**config.mk**
```make
export PLATFORM = ihp-sg13g2
export DESIGN_NAME = sync_fifo_buf
export DESIGN_NICKNAME = d
export VERILOG_FILES = /design/src/rtl/sync_fifo_buf.sv
export SDC_FILE = /design/constraint.sdc
export NUM_CORES = 1
export LEC_CHECK = 0
export BUFFER_PORTS_ARGS = -buffer_cell sg13g2_buf_4
export CAP_MARGIN = 30
export CORE_UTILIZATION = 47
export CTS_CLUSTER_DIAMETER = 60
export DETAILED_ROUTE_END_ITERATION = 6
export GPL_TIMING_DRIVEN = 0
export PLACE_DENSITY = 0.7
export SYNTH_ARGS = -nofsm -noshare
export SYNTH_HDL_FRONTEND = slang
export SYNTH_SLANG_ARGS = --single-unit
```
**constraint.sdc**
```tcl
create_clock -name clk -period 1.1 [get_ports clk]
set_input_delay 0 -clock clk [delete_from_list [all_inputs] [get_ports clk]]
set_output_delay 0 -clock clk [all_outputs]
set_load 0.03 [all_outputs]
```
**src/rtl/sync_fifo_buf.sv**
```systemverilog
// rtl/sync_fifo_buf.sv - single-clock FIFO with registered read, level flags and sticky errors
// Optional: define SYNC_FIFO_PEAK_EN to add the peak_count high-water-mark output.
module sync_fifo_buf #(
  parameter int DATA_WIDTH = 8,
  parameter int ADDR_WIDTH = 3,
  parameter int AF_THRESH  = 6,
  parameter int AE_THRESH  = 2
) (
  input  logic                  clk,
  input  logic                  rst,
  input  logic                  wr_en,
  input  logic [DATA_WIDTH-1:0] wr_data,
  input  logic                  rd_en,
  input  logic                  err_clr,
  output logic [DATA_WIDTH-1:0] rd_data,
  output logic                  rd_valid,
  output logic                  full,
  output logic                  empty,
  output logic                  almost_full,
  output logic                  almost_empty,
  output logic [ADDR_WIDTH:0]   count,
  output logic                  overflow,
`ifdef SYNC_FIFO_PEAK_EN
  output logic                  underflow,
  output logic [ADDR_WIDTH:0]   peak_count
`else
  output logic                  underflow
`endif
);

  localparam int DEPTH = 1 << ADDR_WIDTH;
  localparam logic [ADDR_WIDTH:0] DEPTH_C = (ADDR_WIDTH+1)'(DEPTH);
  localparam logic [ADDR_WIDTH:0] AF_C    = (ADDR_WIDTH+1)'(AF_THRESH);
  localparam logic [ADDR_WIDTH:0] AE_C    = (ADDR_WIDTH+1)'(AE_THRESH);

  logic [DATA_WIDTH-1:0] mem [DEPTH];
  logic [ADDR_WIDTH:0]   wr_ptr;
  logic [ADDR_WIDTH:0]   rd_ptr;
  logic [ADDR_WIDTH:0]   count_nxt;
  logic                  rd_acc;
  logic                  wr_acc;

  // Accept decisions and next occupancy; a write at full rides on a same-cycle read.
  always_comb begin
    rd_acc    = rd_en & ~empty;
    wr_acc    = wr_en & (~full | rd_acc);
    count_nxt = count;
    if (wr_acc && !rd_acc) begin
      count_nxt = count + 1'b1;
    end else if (rd_acc && !wr_acc) begin
      count_nxt = count - 1'b1;
    end
  end

  // Storage array; deliberately not reset so it maps onto plain RAM.
  always_ff @(posedge clk) begin
    if (wr_acc) begin
      mem[wr_ptr[ADDR_WIDTH-1:0]] <= wr_data;
    end
  end

  // Pointers, count, registered read port and flags derived from the next count.
  always_ff @(posedge clk or posedge rst) begin
    if (rst) begin
      wr_ptr       <= '0;
      rd_ptr       <= '0;
      count        <= '0;
      rd_data      <= '0;
      rd_valid     <= 1'b0;
      full         <= 1'b0;
      empty        <= 1'b1;
      almost_full  <= 1'b0;
      almost_empty <= 1'b1;
      overflow     <= 1'b0;
      underflow    <= 1'b0;
    end else begin
      if (wr_acc) begin
        wr_ptr <= wr_ptr + 1'b1;
      end
      rd_valid <= rd_acc;
      if (rd_acc) begin
        rd_data <= mem[rd_ptr[ADDR_WIDTH-1:0]];
        rd_ptr  <= rd_ptr + 1'b1;
      end
      count        <= count_nxt;
      full         <= (count_nxt == DEPTH_C);
      empty        <= (count_nxt == '0);
      almost_full  <= (count_nxt >= AF_C);
      almost_empty <= (count_nxt <= AE_C);
      // A new error in the clearing cycle wins over err_clr.
      overflow     <= (wr_en & ~wr_acc) | (overflow & ~err_clr);
      underflow    <= (rd_en & ~rd_acc) | (underflow & ~err_clr);
    end
  end

`ifdef SYNC_FIFO_PEAK_EN
  // High-water mark of occupancy; err_clr restarts it from the current level.
  always_ff @(posedge clk or posedge rst) begin
    if (rst) begin
      peak_count <= '0;
    end else if (err_clr) begin
      peak_count <= count_nxt;
    end else if (count_nxt > peak_count) begin
      peak_count <= count_nxt;
    end
  end
`endif

  // Pointer distance (modulo 2*DEPTH) must always equal the occupancy register.
  ptr_count_consistent: assert property (@(posedge clk) disable iff (rst)
    (ADDR_WIDTH+1)'(wr_ptr - rd_ptr) == count);

endmodule
```
# Word level (Yosys, flattened, before mapping)
# Memory sizes are Yosys's and may differ from the RTL's. A register that Yosys moved wholly into a read port is not among the register bits.
# Cells that the tools add are included.
# op_classes
n_shift,0
n_reduce_logical,5
bitwise,14
addsub,4
magnitude_cmp,2
n_div,0
n_mul,0
mux,4
n_eq_ne,1
# ops
op,n
"4-bit by 1-bit adder with 4-bit output, second input constant",3
4-bit two-way mux,2
1-bit bitwise AND,6
1-bit NOT,5
"4-bit == test, second input constant",1
"4-bit by 3-bit greater-or-equal comparator with 1-bit output, second input constant",1
"4-bit by 2-bit less-or-equal comparator with 1-bit output, second input constant",1
4-bit logical NOT,1
"4-bit by 1-bit subtractor with 4-bit output, second input constant",1
1-bit OR,3
1-bit logical AND,2
1-bit logical NOT,2
1-bit two-way mux,2
# totals
n_memories,1
register_bits,19
out_inout_bits,19
romBits,0
ramBits,64
latch_bits,0
# mem_list
name,depth,word_bits,rd,rd_ports_with_merged_regs,wr,line,rtl
mem,8,8,1,1,1,36,logic [DATA_WIDTH-1:0] mem [DEPTH];

# Longest topological paths before layout
# logic_depth
ltp_word,9
mapped_depth,6
depth_no_buf,5

# Least setup slack after synthesis
# Ideal clock, no wire load.
# synth_timing
kind,flip-flop to flip-flop
from,register full
to,memory mem[0][0]
path_stages_with_launch,4
path_buffers,0
slack_ps,-11
arrival_ps,989
cell_sequence,dfrbpq_1 -> a21o_1 -> nor4_2 -> mux2_1
# synth_between
elab_chain_cells,5
# synth_lines
element,line,rtl
start: declaration,17,"output logic full,"
start signal: assignment,86,full <= (count_nxt == DEPTH_C);
1-bit NOT,46,wr_acc = wr_en & (~full | rd_acc);
1-bit OR,46,
1-bit bitwise AND,46,
1-bit two-way mux,57,if (wr_acc) begin
1-bit two-way mux (implied by the code),58,mem[wr_ptr[ADDR_WIDTH-1:0]] <= wr_data;
end: declaration,36,
# No other way between the ends.

# Worst setup path in the final report
# layout_timing
from,register empty
to,memory mem[1][1]
# layout_between
elab_chain_cells,6
# layout_lines
element,line,rtl
start: declaration,18,"output logic empty,"
start signal: assignment,87,empty <= (count_nxt == '0);
1-bit NOT,45,rd_acc = rd_en & ~empty;
1-bit bitwise AND,45,
1-bit OR,46,
1-bit bitwise AND,46,
1-bit two-way mux,57,
1-bit two-way mux (implied by the code),58,
# No other way between the ends.

==> qor.txt <==
Status: complete, but fails checks
Violations in the final reports: max-fanout violations, negative setup slack
Layout net count: 473
Worst slew margin relative to its limit: 89.5%
Metal2 track demand over resource in global routing: 17.5%
Total chip power: 13.6 mW
Library cell with the highest instance count after synthesis: dfrbpq_1
Critical path data required time: 1.32 ns
Worst R2R Setup Slack: -0.04 ns
Clock buffers created by TritonCTS: 17
Metal3 wire len: 5820 µm
Worst min-delay path class: in -> async
Post-Syn Area: 0.00750 mm²
Setup repair after global routing missed its margin: true
Floorplan Core Area: 0.0157 mm²
Share of final-layout standard cells stronger than drive strength 1: 19.6%
Number of well taps: 0
Count of placed standard cells including taps: 419
Max-cap viol count: 0
Antenna violations before repair: 0
Reg-to-reg startpoint: empty$_DFF_PP1_
Power density of the placed cells: 1420 mW/mm²
Metal3 track demand over resource in global routing: 11.1%
Area share of the largest cell type after synthesis: 58.2%
Min Tclk post-route: 1.14 ns
Starting density of the core: 47.8%
Average vias per placed instance: 5.99
Final-report hold violation count: 0
Vias after detailed routing: 2787
Fmax: 875 MHz
Flops & latches, synth: 89
Cell taking the most area after synthesis: dfrbpq_1
Count of boundary I/O pins: 32
Number of input and output port buffers inserted: 31
Clock-pin transition on the worst setup and hold timing paths: 0.04 ns
Worst R2R Path Depth: 6
Count of distinct cell types in the synthesized netlist: 32
Layout fillers: 737
Per-instance average area after synthesis: 24.3 µm²
Instance count of the mapped netlist: 308
Detailed-routing wirelength on Metal2: 6580 µm
Global routing usage on Metal4: 0.0699%
Top cells by area, synth: dfrbpq_1 (58%), mux2_1 (16%), mux4_1 (8.1%)
Startpoint kind of the worst setup timing path: flop
Buf+Inv Stages, Crit Path: 2
Clock root buffer master: buf_4
Routed wirelength normalized by instance count: 27.7 µm
Leak Pwr: 459 nW
Pre-CTS setup slack: -0.797 ns
Clock insertion delay at the later pin of the skew report: 0.34 ns
Count of routing violations after the opening detailed-route iteration: 141
Cell area after placement: 0.00853 mm²
Overall Global Routing Usage: 6.99%
Cell-by-cell listing of the critical path: nand2_2 > buf_1 > a21o_1 > or4_2 > buf_8 > mux2_1
Via count of the first global-routing pass: 2936
Largest stage delay on the critical path: 0.27 ns
Cell family with most CP delay: simple AND/OR/NAND/NOR gates
Diode insertion count for antenna repair: 0
Count of endpoints failing setup in the final report: 30
Height of the die: 161 µm
Critical path class: reg -> reg
Hold slack final: 0.0473 ns
HPWL reported at the end of detailed placement: 8720 µm
VDD IR max: 0.0149 V
Area of the die: 0.0260 mm²
TritonCTS clock tree: done
Rows: 33
Floorplan die width: 161 µm
Clk_skew: 0.00440 ns
Worst setup slack after layout: -0.0423 ns
Top cells by count, synth: dfrbpq_1 (89), mux2_1 (66), mux4_1 (16), nand2_1 (14)
Area added between synthesis and finish: 28.2%
Pins Over Slew Limit: 0
Largest buffer count on any clock path: 2
Wire length on Metal4: 480 µm
Library cell contributing the largest single delay on the critical path: or4_2
Pin count of the biggest net entering global routing: 17
Predominant post-synthesis flop cell: dfrbpq_1
Global-route wire length before repair: 20000 µm
Residual DRC: 0
Total wire length: 12900 µm
Non-Filler Instances: 465
Most Used Layer, Global Route: Metal2
Top fanout value on the critical path: 8
Final cell area excluding filler cells: 0.00961 mm²
Global-route congestion overflow total: 0
First drt pass iteration count: 4
Crit path capture type: flop
Pins over their fanout limit: 1
Share of the clock period used by the worst path: 104%
Crit path DAT: 1.36 ns
Total of warnings raised by yosys: 1
Destination of the worst register-to-register timing path: mem[1][1]$_DFFE_PP_
Num Clock Sinks: 89
Sequential-to-total area share from yosys stat: 58.2%
Antenna-violating nets left: 0
H-Tree Level Count: 4
GPL Wtd Cong: 0.451
Worst-Margin Slew: 0.263 ns
metrics by stage:
step           utilization (%)  TNS (ns)
2_1_floorplan                -         0
3_3_place_gp              53.6     -6.91
3_5_place_dp              54.4    -19.42
4_1_cts                   60.1         0
5_1_grt                   61.3     -3.37
6_report                  61.3    -0.551
layout make-up:
class / count / area, µm² / area share [%]
flip-flops and latches: 89 / 4370 / 45.4
tie cells: 64 / 464 / 4.83
plain buffers: 17 / 250 / 2.61
clock inverters: 7 / 38.1 / 0.396
clock buffers: 17 / 392 / 4.08
multi-input cells: 189 / 2940 / 30.5
inverters: 10 / 58.1 / 0.604
repair buffers: 72 / 1110 / 11.5
cells by family after synthesis:
logic type / after synthesis / synth area share (%)
and+or+nand+nor: 60 / 7.60
xor gates and xnor gates: 11 / 2.13
DFF: 89 / 58.2
AOI/OAI and AO/OA: 36 / 4.84
other: 1 / 0.0968
muxes: 82 / 24.1
buffers and inverters: 29 / 3.05
worst max-delay path by stage:
stage,depth (start not counted),from,endpoint,slack (ns)
2_1_floorplan,4,empty$_DFF_PP1_,mem[0][0]$_DFFE_PP_,0.01
3_3_place_gp,4,empty$_DFF_PP1_,mem[0][3]$_DFFE_PP_,-0.37
3_5_place_dp,7,rd_ptr[1]$_DFFE_PP0P_,rd_data[1]$_DFFE_PP0P_,-0.80
4_1_cts,6,count[0]$_DFF_PP0_,empty$_DFF_PP1_,0.0008
5_1_grt,7,empty$_DFF_PP1_,mem[2][2]$_DFFE_PP_,-0.10
6_report,6,empty$_DFF_PP1_,mem[1][1]$_DFFE_PP_,-0.04
power by group:
group / internal, mW / total (mW) / switching (mW)
clock: 1.12 / 1.93 / 0.817
combinational: 2.74 / 4.62 / 1.88
sequential: 6.54 / 7.08 / 0.544
worst reg2reg max path: stages (launching register included):
cell	delay (ns)
dfrbpq_2	0.19
nand2_2	0.06
buf_1	0.08
a21o_1	0.17
or4_2	0.27
buf_8	0.11
mux2_1	0.15
cells in the final DEF, fill, tap and decap left out, types with 3 or more instances in the layout:
cell,Yosys,final
mux4_1,16,16
buf_16,0,3
a21o_1,6,6
mux2_1,66,66
buf_4,3,37
nor2b_1,11,11
nand2_1,14,14
buf_8,0,30
nor2_1,7,7
nand3_1,5,5
inv_1,9,15
a21oi_2,1,4
dfrbpq_1,89,86
nand4_1,6,6
o21ai_1,13,13
a21oi_1,13,10
dlygate4sd3_1,0,11
dfrbpq_2,0,3
buf_2,7,4
buf_1,9,21
xnor2_1,11,11
tiehi,1,64
flip-flops by register name (all words and copies together) (netlist names), 3 cells and up:
name     flops
mem         64
wr_ptr       3
rd_data      8
rd_ptr       3
count        4
metal layers:
layer | up-vias | part of all wire, %
Metal1 | 1449 | -
Metal2 | 1269 | 51
Metal3 | 67 | 45
Metal4 | 2 | 3.7
Metal5 | - | 0.016
what timing repair did:
| item | 4_1_cts | 5_1_grt |
|---|---|---|
| gates resized for setup | 35 | 19 |
| pin swaps | 7 | 9 |
| setup buffers | 9 | 6 |
| endpoints found under the setup margin | 82 | 55 |
| hold endpoints to repair | 69 | 0 |
| hold buffers | 11 | 0 |
No activity file was read; power rests on OpenSTA's default activity.
